`config.mk`:
```
export PLATFORM = asap7
export DESIGN_NAME = emio_bus_bridge
export DESIGN_NICKNAME = d
export VERILOG_FILES = /design/src/rtl/emio_pkg.sv /design/src/rtl/emio_req_sync.sv /design/src/rtl/emio_bus_bridge.sv
export SDC_FILE = /design/constraint.sdc
export NUM_CORES = 1
export LEC_CHECK = 0
export ABC_AREA = 1
export ABC_CLOCK_PERIOD_IN_PS = 360
export BUFFER_PORTS_ARGS = -buffer_cell BUFx2_ASAP7_75t_R
export CAP_MARGIN = 30
export CELL_PAD_IN_SITES_DETAIL_PLACEMENT = 1
export CELL_PAD_IN_SITES_GLOBAL_PLACEMENT = 1
export CORE_AREA = 1.2 1.2 14.5 14.7
export CORNER = BC
export CTS_BUF_LIST = BUFx8_ASAP7_75t_R
export DETAILED_ROUTE_END_ITERATION = 8
export DIE_AREA = 0 0 15.7 15.9
export HOLD_SLACK_MARGIN = 12.0
export PLACE_DENSITY_LB_ADDON = 0.08
export SLEW_MARGIN = 10
export SYNTH_ARGS = -nofsm -noshare
export SYNTH_HDL_FRONTEND = slang
export SYNTH_SLANG_ARGS = --single-unit
```
`constraint.sdc`:
```
# times in ps, capacitances in fF
create_clock -name sysclk -period 360 [get_ports sysclk]
set_input_delay 18 -clock sysclk [delete_from_list [all_inputs] [get_ports sysclk]]
set_output_delay 18 -clock sysclk [all_outputs]
set_load 5 [all_outputs]
```
`src/rtl/emio_pkg.sv`:
```
// emio_pkg: EMIO control bit offsets, bridge FSM states and width limits shared by the EMIO bridge
package emio_pkg;
    localparam int EMIO_MAX_W = 64;
    localparam int OFS_REQ    = 0;
    localparam int OFS_DONE   = 1;
    localparam int OFS_WEN    = 2;
    localparam int OFS_WSTART = 3;
    localparam int OFS_BLKWEN = 4;
    localparam int OFS_ISWR   = 5;
    localparam int OFS_GRANT  = 6;
    localparam int OFS_RT     = 7;
    localparam int OFS_ERR    = 8;
    typedef enum logic [2:0] {
        S_IDLE,
        S_RD_WAIT,
        S_RT_RD,
        S_WR_WAIT,
        S_WR_BLK,
        S_DONE,
        S_ERR
    } bridge_state_t;
    function automatic int emio_w(input int data_w, input int addr_w);
        return data_w + addr_w + OFS_ERR + 1;
    endfunction
endpackage

```
`src/rtl/emio_req_sync.sv`:
```
// emio_req_sync: synchronises the PS request level into sysclk and flags its rising and falling edges
module emio_req_sync #(
    parameter int SYNC_N = 2
) (
    input  logic sysclk,
    input  logic reset,
    input  logic d,
    output logic rise,
    output logic fall
);
    logic [SYNC_N-1:0] sync_q;
    logic              prev_q;
    always_ff @(posedge sysclk or posedge reset) begin
        if (reset) begin
            sync_q <= '0;
            prev_q <= 1'b0;
        end else begin
            sync_q <= {sync_q[SYNC_N-2:0], d};
            prev_q <= sync_q[SYNC_N-1];
        end
    end
    assign rise = sync_q[SYNC_N-1] & ~prev_q;
    assign fall = ~sync_q[SYNC_N-1] & prev_q;
endmodule

```
`src/rtl/emio_bus_bridge.sv`:
```
// emio_bus_bridge: PS<->FPGA register bridge over the Zynq EMIO bus with bus arbitration and grant/valid timeout
module emio_bus_bridge
    import emio_pkg::*;
#(
    parameter int DATA_W  = 32,
    parameter int ADDR_W  = 16,
    parameter int SYNC_N  = 2,
    parameter int TMO_CYC = 1023
) (
    input  logic              sysclk,
    input  logic              reset,
    output logic [63:0]       emio_ps_in,
    input  logic [63:0]       emio_ps_out,
    input  logic [63:0]       emio_ps_tri,
    output logic [ADDR_W-1:0] reg_raddr,
    input  logic [DATA_W-1:0] reg_rdata,
    input  logic              reg_rvalid,
    output logic              req_read_bus,
    input  logic              grant_read_bus,
    output logic [ADDR_W-1:0] reg_waddr,
    output logic [DATA_W-1:0] reg_wdata,
    output logic              reg_wen,
    output logic              blk_wstart,
    output logic              blk_wen,
    output logic              req_blk_rt_rd,
    output logic              blk_rt_rd,
    output logic              req_write_bus,
    input  logic              grant_write_bus,
    output logic              err_tmo
);
    localparam int C      = DATA_W + ADDR_W;
    localparam int EMIO_W = emio_w(DATA_W, ADDR_W);
    localparam int CW     = TMO_CYC < 2 ? 1 : $clog2(TMO_CYC + 1);
    if (EMIO_W > EMIO_MAX_W) begin : g_width_chk
        $error("emio_bus_bridge: EMIO_W exceeds 64 bits");
    end
    if (SYNC_N < 2 || SYNC_N > 4) begin : g_sync_chk
        $error("emio_bus_bridge: SYNC_N must be 2..4");
    end
    bridge_state_t     state, state_n;
    logic              rise, fall, is_write, rt, rd_hit, counting, tmo_evt, tmo_hit;
    logic              done, done_n, is_blk, blk_n, err_n, rd_n, wr_n, rt_n, rtp_n;
    logic [DATA_W-1:0] rdata_q, rdata_n;
    logic [CW-1:0]     tmo_cnt, cnt_n;
    logic              unused_bits;
    emio_req_sync #(.SYNC_N(SYNC_N)) u_req_sync (
        .sysclk (sysclk),
        .reset  (reset),
        .d      (emio_ps_out[C+OFS_REQ]),
        .rise   (rise),
        .fall   (fall)
    );
    assign reg_raddr   = emio_ps_out[C-1:DATA_W];
    assign reg_waddr   = emio_ps_out[C-1:DATA_W];
    assign reg_wdata   = emio_ps_out[DATA_W-1:0];
    assign reg_wen     = emio_ps_out[C+OFS_WEN];
    assign blk_wstart  = emio_ps_out[C+OFS_WSTART];
    assign blk_wen     = emio_ps_out[C+OFS_BLKWEN];
    assign rt          = emio_ps_out[C+OFS_RT];
    assign is_write    = ~|emio_ps_tri[DATA_W-1:0];
    assign unused_bits = ^{emio_ps_tri[63:DATA_W], emio_ps_out[63:C+OFS_ERR],
                           emio_ps_out[C+OFS_GRANT:C+OFS_ISWR], emio_ps_out[C+OFS_DONE]};
    assign rd_hit   = grant_read_bus & reg_rvalid;
    assign counting = state == S_RD_WAIT || state == S_WR_WAIT || (state == S_RT_RD && !done);
    assign tmo_evt  = state == S_WR_WAIT ? grant_write_bus : rd_hit;
    assign tmo_hit  = TMO_CYC != 0 && tmo_cnt == CW'(TMO_CYC - 1);
    always_comb begin
        emio_ps_in                 = '0;
        emio_ps_in[DATA_W-1:0]     = is_write ? reg_wdata : rdata_q;
        emio_ps_in[C-1:DATA_W]     = reg_raddr;
        emio_ps_in[C+OFS_REQ]      = emio_ps_out[C+OFS_REQ];
        emio_ps_in[C+OFS_DONE]     = done;
        emio_ps_in[C+OFS_WEN]      = reg_wen;
        emio_ps_in[C+OFS_WSTART]   = blk_wstart;
        emio_ps_in[C+OFS_BLKWEN]   = blk_wen;
        emio_ps_in[C+OFS_ISWR]     = is_write;
        emio_ps_in[C+OFS_GRANT]    = is_write ? grant_write_bus : grant_read_bus;
        emio_ps_in[C+OFS_ERR]      = err_tmo;
    end
    always_comb begin
        state_n = state;
        rd_n    = req_read_bus;
        wr_n    = req_write_bus;
        rt_n    = blk_rt_rd;
        rtp_n   = 1'b0;
        done_n  = done;
        rdata_n = rdata_q;
        blk_n   = is_blk;
        err_n   = err_tmo;
        cnt_n   = '0;
        if (state != S_IDLE && fall) begin
            state_n = S_IDLE;
            rd_n    = 1'b0;
            wr_n    = 1'b0;
            rt_n    = 1'b0;
            done_n  = 1'b0;
        end else begin
            case (state)
                S_IDLE: if (rise) begin
                    err_n = 1'b0;
                    if (is_write) begin
                        wr_n    = 1'b1;
                        blk_n   = blk_wstart;
                        state_n = S_WR_WAIT;
                    end else begin
                        rd_n    = 1'b1;
                        rt_n    = rt;
                        rtp_n   = rt;
                        state_n = rt ? S_RT_RD : S_RD_WAIT;
                    end
                end
                S_RD_WAIT: if (rd_hit) begin
                    rdata_n = reg_rdata;
                    done_n  = 1'b1;
                    rd_n    = 1'b0;
                    state_n = S_DONE;
                end
                S_RT_RD: if (rd_hit) begin
                    rdata_n = reg_rdata;
                    done_n  = 1'b1;
                end
                S_WR_WAIT: if (grant_write_bus) begin
                    done_n  = reg_wen;
                    wr_n    = is_blk;
                    state_n = is_blk ? S_WR_BLK : S_DONE;
                end
                default: ;
            endcase
            if (counting && !tmo_evt) begin
                if (tmo_hit) begin
                    state_n = S_ERR;
                    rd_n    = 1'b0;
                    wr_n    = 1'b0;
                    rt_n    = 1'b0;
                    err_n   = 1'b1;
                    done_n  = 1'b1;
                end else begin
                    cnt_n = tmo_cnt + 1'b1;
                end
            end
        end
    end
    always_ff @(posedge sysclk or posedge reset) begin
        if (reset) begin
            state         <= S_IDLE;
            req_read_bus  <= 1'b0;
            req_write_bus <= 1'b0;
            blk_rt_rd     <= 1'b0;
            req_blk_rt_rd <= 1'b0;
            done          <= 1'b0;
            rdata_q       <= '0;
            is_blk        <= 1'b0;
            err_tmo       <= 1'b0;
            tmo_cnt       <= '0;
        end else begin
            state         <= state_n;
            req_read_bus  <= rd_n;
            req_write_bus <= wr_n;
            blk_rt_rd     <= rt_n;
            req_blk_rt_rd <= rtp_n;
            done          <= done_n;
            rdata_q       <= rdata_n;
            is_blk        <= blk_n;
            err_tmo       <= err_n;
            tmo_cnt       <= cnt_n;
        end
    end
endmodule
```
Word-level counts from Yosys, hierarchy flattened
Index checks and enable logic that the tools add are counted.

Reductions and logical operators: 14. Equal/unequal tests: 4. Mux-type cells: 50. Bitwise logic cells: 7. $add $sub $neg: 1.

Operators by type and width (count): $mux 1 (34); $mux 32 (1); $reduce_or 32->1 (1); $mux 10 (3); $mux 3 (6); $add 10x1->10 const B (1); $eq 10x10->1 const B (1); $pmux 3 s3 (1); $eq 3x2->1 const B (2); $pmux 1 s2 (3); $mux 2 (2); $not 1->1 (4); $reduce_and 4->1 (1); $and 1x1->1 (3); $eq 3x1->1 const B (1); $logic_and 1x1->1 (3); $logic_not 1->1 (3); $logic_not 3->1 (1); $reduce_and 3->1 (1); $reduce_bool 3->1 (1); $logic_or 1x1->1 (2); $reduce_or 2->1 (1).

Register bits: 55. Output and inout bits: 136.

Longest topological paths before layout
Gate-level depths: netlist (run 1).

Depth after elaboration: 7. Gate-level depth with buffers: 9. Gate-level depth less buffers: 8.

Modules after synthesis
Synthesis (run 1) repeated with hierarchy kept, for this count alone.

Cell total of the unflattened synthesis: 460. Area, all modules: 56.658 µm².

By module, submodules not included: emio_bus_bridge (instances 1, cells an instance 450, area an instance 55.010 µm², seq. area each 19.712 µm²); emio_req_sync (instances 1, cells an instance 10, area an instance 1.648 µm², seq. area each 1.137 µm²).

Least setup slack after synthesis (run 1)
Ideal clock, no wire load.

Path type: reg-to-reg. From: register state[1]. To: register rdata_q[10]. Cell stages (with the launch flop): 9. Library setup time: 14.7 ps. Path slack: 164.1 ps. Period minus slack after synthesis: 195.9 ps. Arrival time: 181.2 ps. Cells stage by stage: DFFASRHQNx1 > INVx4 > NAND2x2 > NOR2x1 > AO21x2 > NAND3x2 > BUFx6f > NOR2x1 > NOR2x2.

Cells in the longest elaborated chain, start to end: 4. Elaborated cells between the ends (all ways): 7.

RTL lines: from (decl) (RTL line emio_bus_bridge.sv:40) `bridge_state_t state, state_n;`; from (signal assigned) (RTL line emio_bus_bridge.sv:156) `state <= state_n;`; parallel branches: the longest is 3 deep, another holds $eq 3x1->1; $reduce_and 3->1 (no line) *; to (signal assigned) (RTL line emio_bus_bridge.sv:162) `rdata_q <= rdata_n;`; to (decl) (RTL line emio_bus_bridge.sv:43) `logic [DATA_W-1:0] rdata_q, rdata_n;`.

Every way passes the cells marked *. A chain may end at the register's enable or synchronous reset.

Final worst setup path (run 1)
From: register state[1]. To: register rdata_q[21].

Same word-level chain as after synthesis.

==> impl_metrics.json, run 1 <==
{
  "drtIter0Drc": 45,
  "start_util": 0.345,
  "cts_tree": "done",
  "syn-mean-instance-area_um2": 0.124,
  "synth_top_area_share": 0.345,
  "portBuffers": 182,
  "ys_async_sr_fraction": 1.00,
  "cts_buffers": 5,
  "h-tree-depth": 2,
  "status": "completed",
  "crit_arrival_ps": 292,
  "clk_pin_slew_ps": 15,
  "hp-start": "emio_ps_out[48]",
  "grt_pass1_wl_um": 2160,
  "io_pins": 301,
  "final_hold_viol_count": 0,
  "rr_worst_depth": 8,
  "ant_nets": 0,
  "synthTopCellsByArea": "DFFASRHQNx1 34%, NOR2x1 15%, BUFx2 12%, NOR2x2 8.0%, AO21x1 5.4%",
  "drive_gt1_frac": 0.503,
  "avgViaCountPerCell": 5.51,
  "startpoint_type": "register",
  "nNetsFinal": 870,
  "hold_ws_ps": 14.1,
  "ys_dominant_reg_cell": "DFFASRHQNx1",
  "syn_inst": 489,
  "cp-end-kind": "register",
  "place_inst": 723,
  "hold_path_class": "input port to register",
  "ff2ff_setup_slack_ps": 93,
  "wl_um": 1340,
  "cts_setup_buffers": 0,
  "routedWlPerCell_um": 1.67,
  "insertion_delay_ps": 38,
  "ys_seq_area_frac": 0.345,
  "clockBufferDepth": 2,
  "die-area_um2": 250,
  "first_global_vias": 4664,
  "fin_setup_tns_ps": 0,
  "grt_max_degree": 56,
  "r2r_end": "rdata_q[21]",
  "r2r-start": "state[1]",
  "yosys_register_bits": 55,
  "final_cell_area_um2": 77.4,
  "setup.worst_path.class": "register to register",
  "n_antenna_cell": 0,
  "die_y_um": 15.9,
  "numClockSinks": 55,
  "rows": 49,
  "maxSlewViolCount": 0,
  "grt_setup_unrepaired": "no",
  "worstPathRequired_ps": 385,
  "dr.pass1.iters": 3,
  "fin_cells": 804,
  "tightest_slew_ps": 129,
  "track_usage": 0.0660,
  "clock.fmax_mhz": 3750,
  "synthesis.area_um2": 60.4,
  "hold_buffers": 72,
  "vias": 4427,
  "cp_max_fo": 32,
  "hpwl_um": 1070,
  "netlist_top_cells_count": "101 x BUFx2, 101 x NOR2x1, 55 x DFFASRHQNx1",
  "yosysTopAreaCell": "DFFASRHQNx1",
  "powerDensity_mw_per_mm2": 16800,
  "maxCapViolCount": 0,
  "endpoint": "rdata_q[21]",
  "peakVddDrop_uv": 3690,
  "fin_crit_sh": 0.740,
  "clock-skew-final_ps": 2.23,
  "fin_crit_ps": 267,
  "post_cts_resize_count": 0,
  "setup_viol": 0,
  "synth.distinct_cells": 31,
  "ys_warn_count": 1,
  "drc": 0,
  "maxSlewHeadroom": 0.597,
  "placed_area_um2": 70.9,
  "leakagePower_uw": 0.0422,
  "place_congestion": 0.540,
  "fill_cells": 1259,
  "core_area_um2": 175,
  "gr-total-overflow": 0,
  "ctsRootBufferMaster": "BUFx8",
  "die_w_um": 15.7,
  "cp-startpoint": "state[1]",
  "area_delta_synth_final_pct": 28.0
}
## worst min-delay path by stage
stage,cells past startpoint,to
detailed placement,1,u_req_sync.sync_q[0]
floorplan,0,u_req_sync.sync_q[0]
finish,4,u_req_sync.sync_q[0]
global route,4,u_req_sync.sync_q[0]
CTS,3,req_blk_rt_rd
global placement,1,u_req_sync.sync_q[0]
## critical path, stage by stage, from the launching register on
cell and delay [ps]:
DFFASRHQNx1 64, INVx4 14, NAND2x2 12, NOR2x1 9
AO21x2 23, NAND3x2 53, BUFx3 40, NOR2x1 17
NOR2x2 9
## placed cells by master, fill, tap and decap left out, types with 8 or more instances in the layout
cell type / count
BUFx2: 255
NOR2x1: 101
DFFASRHQNx1: 55
TIEHIx1: 55
AO21x1: 37
NAND2x1: 36
NOR2x2: 33
AND2x2: 31
INVx1: 28
AND3x1: 12
AND2x4: 9
TIELOx1: 8
## metrics by stage
step	total power [uW]	util	worst slack, ps
global route	1360	0.442	86.1
detailed placement	1140	0.405	97.7
floorplan	1040	-	164
global placement	1130	0.405	101
finish	1300	0.442	93.5
CTS	1320	0.442	95.4
## cell type report
class	instances	area [um2]	area share
sequential	55	20.8	0.269
clock inverter	2	0.131	0.00170
tie	63	2.76	0.0356
inverter	31	1.52	0.0196
clock buffer	6	1.05	0.0136
tap	98	2.86	0.0369
multi-input combinational	289	29.1	0.376
timing repair buffer	260	19.1	0.247
## logic make-up after synthesis
family                 Yosys count  synth area share
and+or+nand+nor                231             0.388
buffers and inverters          143             0.172
AOI/OAI and AO/OA               58            0.0943
DFF                             55             0.345
other                            2           0.00145
## routing by layer
layer  wire (um)  vias up  track usage
M1             -     1770            -
M2           520     2270        0.136
M3           583      239        0.129
M4           137      132       0.0323
M5            96       16       0.0253
M6             1        0      0.00101
M7             0        -            0
## registers in the layout, indices dropped and copies added (netlist names), 2 cells and up
name and flops:
state 3, u_req_sync.sync_q 2, tmo_cnt 10, rdata_q 32
## power breakdown
part / total [uW] / switching (uW) / internal [uW] / leakage [uW]
logic: 754 / 410 / 344 / 0.0347
clock network: 155 / 76.8 / 78.0 / 0.000995
registers: 393 / 70.0 / 323 / 0.00644
total: 1300 / 557 / 746 / 0.0422
No activity file was read; power rests on OpenSTA's default activity.
==> inputs of run 2 (changes only) <==
--- a/config.mk
+++ b/config.mk
@@ -6,16 +6,16 @@
 export NUM_CORES = 1
 export LEC_CHECK = 0
 export ABC_AREA = 1
-export ABC_CLOCK_PERIOD_IN_PS = 360
+export ABC_CLOCK_PERIOD_IN_PS = 256
 export BUFFER_PORTS_ARGS = -buffer_cell BUFx2_ASAP7_75t_R
 export CAP_MARGIN = 30
 export CELL_PAD_IN_SITES_DETAIL_PLACEMENT = 1
 export CELL_PAD_IN_SITES_GLOBAL_PLACEMENT = 1
-export CORE_AREA = 1.2 1.2 14.5 14.7
+export CORE_AREA = 1.2 1.2 14.9 15.1
 export CORNER = BC
 export CTS_BUF_LIST = BUFx8_ASAP7_75t_R
 export DETAILED_ROUTE_END_ITERATION = 8
-export DIE_AREA = 0 0 15.7 15.9
+export DIE_AREA = 0 0 16.1 16.3
 export HOLD_SLACK_MARGIN = 12.0
 export PLACE_DENSITY_LB_ADDON = 0.08
 export SLEW_MARGIN = 10
==> constraint.sdc (replaced) <==
# times in ps, capacitances in fF
create_clock -name sysclk -period 256 [get_ports sysclk]
set_input_delay 12.8 -clock sysclk [delete_from_list [all_inputs] [get_ports sysclk]]
set_output_delay 12.8 -clock sysclk [all_outputs]
set_load 5 [all_outputs]
==> impl_metrics.json, run 2 (synthesis results as in run 1) <==
{
  "hpwl_um": 1100,
  "gr-total-overflow": 0,
  "place_inst": 726,
  "maxSlewHeadroom": 0.593,
  "status": "completed",
  "grt_max_degree": 56,
  "fin_cells": 810,
  "r2r-start": "state[1]",
  "powerDensity_mw_per_mm2": 23400,
  "cp-end-kind": "register",
  "nNetsFinal": 875,
  "die_w_um": 16.1,
  "rr_worst_depth": 8,
  "h-tree-depth": 2,
  "drtIter0Drc": 48,
  "track_usage": 0.0639,
  "final_hold_viol_count": 0,
  "setup.worst_path.class": "register to register",
  "layout_commonest_cell": "BUFx2",
  "start_util": 0.329,
  "grt_pass1_wl_um": 2200,
  "drive_gt1_frac": 0.504,
  "fill_cells": 1306,
  "startpoint_type": "register",
  "critPathTopFamily": "simple AND/OR/NAND/NOR gates",
  "die-area_um2": 262,
  "crit_path_frequent_cell": "NOR2x1",
  "path_cells": "INVx4 > NAND2x2 > NOR2x1 > AO21x2 > NAND3x2 > BUFx6f > NOR2x1 > NOR2x2",
  "clock-skew-final_ps": 3.45,
  "io_pins": 301,
  "setup_viol": 0,
  "reg_top3": "rdata_q (32), tmo_cnt (10), state (3)",
  "n_antenna_cell": 0,
  "tightest_slew_ps": 130,
  "clock.fmax_mhz": 4340,
  "leakagePower_uw": 0.0425,
  "mostFrequentLayoutCells": "259 x BUFx2, 101 x NOR2x1, 55 x DFFASRHQNx1, 55 x TIEHIx1, 37 x AO21x1",
  "ff2ff_setup_slack_ps": 25,
  "numClockSinks": 55,
  "fin_setup_tns_ps": 0,
  "vias": 4428,
  "drc": 0,
  "regMostFlops": "rdata_q",
  "slowest_stage": "DFFASRHQNx1",
  "cp_max_fo": 36,
  "worstPathRequired_ps": 281,
  "hold_path_class": "input port to asynchronous set/reset pin",
  "critPathBufInv": 2,
  "largest_reg_flops": 32,
  "wl_m4_um": 141,
  "avgViaCountPerCell": 5.47,
  "portBuffers": 182,
  "insertion_delay_ps": 39,
  "maxCapViolCount": 0,
  "dr.pass1.iters": 2,
  "area_delta_synth_final_pct": 28.6,
  "post_cts_resize_count": 0,
  "clk_pin_slew_ps": 16,
  "wl_m2_um": 562,
  "place_congestion": 0.543,
  "fin_crit_sh": 0.901,
  "routedWlPerCell_um": 1.72,
  "maxSlewViolCount": 0,
  "wl_m3_um": 597,
  "ant_nets": 0,
  "r2r_end": "rdata_q[28]",
  "ctsRootBufferMaster": "BUFx8",
  "cts_buffers": 5,
  "grt_setup_unrepaired": "no",
  "clockBufferDepth": 2,
  "first_global_vias": 4513,
  "fin_crit_ps": 231,
  "rows": 50,
  "cts_tree": "done",
  "cp_slowest_stage_delay_ps": 64,
  "core_area_um2": 184,
  "peakVddDrop_uv": 4850,
  "wl_um": 1390,
  "crit_arrival_ps": 256,
  "die_y_um": 16.3
}
-- run 2: changes by cell type in the layout (fill, tap and decap cells not counted) --
cell    change
INVx2       -1
INVx1       +1
BUFx2       +4
BUFx8       -1
BUFx3       -1
BUFx6f      +2
-- run 2: worst register-to-register path, stage delays in order (launching register included) --
cell	delay [ps]
DFFASRHQNx1	64
INVx4	15
NAND2x2	12
NOR2x1	9
AO21x2	23
NAND3x2	16
BUFx6f	23
NOR2x1	46
NOR2x2	10
-- run 2: worst max-delay path by stage --
stage,depth (start not counted),slack [ps],startpoint,end
detailed placement,8,42,state[1],rdata_q[28]
finish,8,25,state[1],rdata_q[28]
global route,8,22,state[1],rdata_q[25]
floorplan,8,60,state[1],rdata_q[10]
global placement,6,45,state[0],rdata_q[23]
CTS,8,40,state[1],rdata_q[28]
-- run 2: layout make-up --
| type | instances | area (um2) | area share |
|---|---|---|---|
| Multi-Input combinational cell | 289 | 29.1 | 0.375 |
| Sequential cell | 55 | 20.8 | 0.268 |
| Timing Repair Buffer | 265 | 19.6 | 0.252 |
| Tap cell | 100 | 2.92 | 0.0375 |
| Tie cell | 63 | 2.76 | 0.0354 |
| Inverter | 31 | 1.52 | 0.0195 |
| Clock buffer | 5 | 0.875 | 0.0113 |
| Clock inverter | 2 | 0.117 | 0.00150 |
-- run 2: stage by stage --
stage / hold slack [ps] / worst slack, ps / area (um2) / utilization / total power, uW
after floorplan: 2.83 / 60.1 / 63.1 / - / 1460
after global placement: 15.1 / 45.4 / 71.1 / 0.387 / 1600
final: 9.66 / 25.3 / 77.7 / 0.423 / 1820
after detailed placement: 15.1 / 42.0 / 71.1 / 0.387 / 1610
after CTS: 12.3 / 40.0 / 77.7 / 0.423 / 1840
after global routing: 12.5 / 22.1 / 77.7 / 0.423 / 1890
-- run 2: where the power goes --
part           internal [uW]  total (uW)  switching (uW)
Sequential               455         553            98.0
Clock                   92.0         196             104
Combinational            486        1070             581
-- run 2: repair_timing --
item / CTS / global route
hold buffers: 77 / 0
endpoints found under the hold margin: 38 / 0
setup buffers: 0 / 0
endpoints found under the setup margin: 0 / 0
-- run 2: layer usage --
| layer | vias up | share of wire | global-route usage |
|---|---|---|---|
| M6 | 0 | 0.0014 | 0.00166 |
| M3 | 235 | 0.43 | 0.120 |
| M1 | 1779 | - | - |
| M5 | 20 | 0.063 | 0.0240 |
| M2 | 2268 | 0.40 | 0.138 |
| M4 | 126 | 0.10 | 0.0316 |
| M7 | - | 0 | 0 |
==> inputs of run 3 (changes only) <==
--- a/config.mk
+++ b/config.mk
@@ -18,6 +18,7 @@
 export DIE_AREA = 0 0 16.1 16.3
 export HOLD_SLACK_MARGIN = 12.0
 export PLACE_DENSITY_LB_ADDON = 0.08
+export SETUP_SLACK_MARGIN = 30.0
 export SLEW_MARGIN = 10
 export SYNTH_ARGS = -nofsm -noshare
 export SYNTH_HDL_FRONTEND = slang
==> impl_metrics.json, run 3 (synthesis results as in run 1) <==
{
  "status": "completed",
  "grt_pass1_wl_um": 2200,
  "cp-end-kind": "register",
  "dr.pass1.iters": 2,
  "reg_top3": "rdata_q (32), tmo_cnt (10), state (3)",
  "portBuffers": 182,
  "wl_um": 1390,
  "vias": 4429,
  "die_w_um": 16.1,
  "numClockSinks": 55,
  "largest_reg_flops": 32,
  "grt_max_degree": 56,
  "critPathBufInv": 2,
  "crit_arrival_ps": 245,
  "cp-startpoint": "state[1]",
  "cp_max_fo": 36,
  "regMostFlops": "rdata_q",
  "startpoint_type": "register",
  "nNetsFinal": 880,
  "io_pins": 301,
  "place_ws_ps": 42.0,
  "h-tree-depth": 2,
  "first_global_vias": 4513,
  "cts_tree": "done",
  "hpwl_um": 1100,
  "fin_setup_tns_ps": 0,
  "clock.fmax_mhz": 4550,
  "n_antenna_cell": 0,
  "rows": 50,
  "grt_setup_unrepaired": "no",
  "final_hold_viol_count": 0,
  "avgViaCountPerCell": 5.43,
  "fin_ws_ps": 36.3,
  "slowest_stage": "DFFASRHQNx1",
  "post_cts_resize_count": 0,
  "ctsRootBufferMaster": "BUFx8",
  "clk_pin_slew_ps": 16,
  "die_y_um": 16.3,
  "drc": 0,
  "setup_viol": 0,
  "worstPathRequired_ps": 281,
  "leakagePower_uw": 0.0430,
  "cts_buffers": 5,
  "r2r-start": "state[1]",
  "layout_commonest_cell": "BUFx2",
  "crit_path_frequent_cell": "NOR2x1",
  "place_congestion": 0.543,
  "start_util": 0.329,
  "area_delta_synth_final_pct": 29.5,
  "hold_ws_ps": 9.77,
  "track_usage": 0.0639,
  "maxSlewViolCount": 0,
  "clock-skew-final_ps": 3.46,
  "mostFrequentLayoutCells": "259 x BUFx2, 101 x NOR2x1, 55 x DFFASRHQNx1, 55 x TIEHIx1, 37 x AO21x1",
  "clockBufferDepth": 2,
  "gr-total-overflow": 0,
  "maxCapViolCount": 0,
  "drtIter0Drc": 47,
  "hold_path_class": "input port to asynchronous set/reset pin",
  "peakVddDrop_uv": 4860,
  "critPathTopFamily": "simple AND/OR/NAND/NOR gates",
  "cp_slowest_stage_delay_ps": 58,
  "maxSlewHeadroom": 0.595,
  "path_cells": "INVx4 > NAND2x2 > NOR2x1 > AO21x2 > NAND3x2 > BUFx6f > NOR2x1 > NOR2x2",
  "die-area_um2": 262,
  "tightest_slew_ps": 130,
  "core_area_um2": 184,
  "ant_nets": 0,
  "fin_crit_ps": 220,
  "drive_gt1_frac": 0.508,
  "routedWlPerCell_um": 1.71,
  "powerDensity_mw_per_mm2": 23500,
  "fin_crit_sh": 0.858,
  "insertion_delay_ps": 39,
  "setup.worst_path.class": "register to register"
}
-- run 3: layer usage --
metal / vias to the layer above / global-route usage / share of wire / wire [um]
M5: 20 / 0.0240 / 0.062 / 87
M3: 242 / 0.120 / 0.43 / 600
M6: 0 / 0.00166 / 0.0014 / 2
M4: 126 / 0.0316 / 0.10 / 143
M1: 1789 / - / - / -
M2: 2252 / 0.138 / 0.40 / 560
M7: - / 0 / 0 / 0
-- run 3: path summary, 6_finish.rpt --
path	endpoint	slack, ps	cells past startpoint
max	rdata_q[28]	36	8
min	rdata_q[23]	10	3
max reg2reg	rdata_q[28]	36	8
min reg2reg	u_req_sync.sync_q[1]	31	1
max in group asynchronous	rdata_q[14]	216	3
min in group sysclk	rdata_q[27]	14	5
-- run 3: through the flow --
stage                     area, um2  cells   util  total power, uW
after global routing           78.2    815  0.426             1910
after CTS                      77.7    810  0.423             1840
final                          78.2    815  0.426             1840
after floorplan                63.1    550      -             1460
after global placement         71.1    726  0.387             1600
after detailed placement       71.1    726  0.387             1610
-- run 3: area by class of cell --
class	instances	area (um2)
clock buffer	5	0.875
clock inverter	2	0.117
fill	1310	105
inverter	31	1.52
multi-input combinational	289	29.1
sequential	55	20.8
tap	100	2.92
tie	63	2.76
timing repair buffer	270	20.1
-- run 3: what timing repair did --
| action | CTS | global route |
|---|---|---|
| setup buffers | 0 | 5 |
| hold buffers | 77 | 0 |
| setup endpoints to repair | 0 | 13 |
| endpoints found under the hold margin | 38 | 0 |
-- run 3: worst reg2reg max path, delay by kind of cell (launching register included) --
family / cells / stage delay (ps)
DFF: 1 / 58
and+or+nand+nor: 5 / 89
buffers and inverters: 2 / 37
AOI/OAI and AO/OA: 1 / 23
-- run 3: power by group --
part	total (uW)	internal (uW)	leakage [uW]	switching [uW]
registers	543	455	0.00644	87.9
clock network	196	92.0	0.000826	104
logic	1100	503	0.0358	596
total	1840	1050	0.0430	787
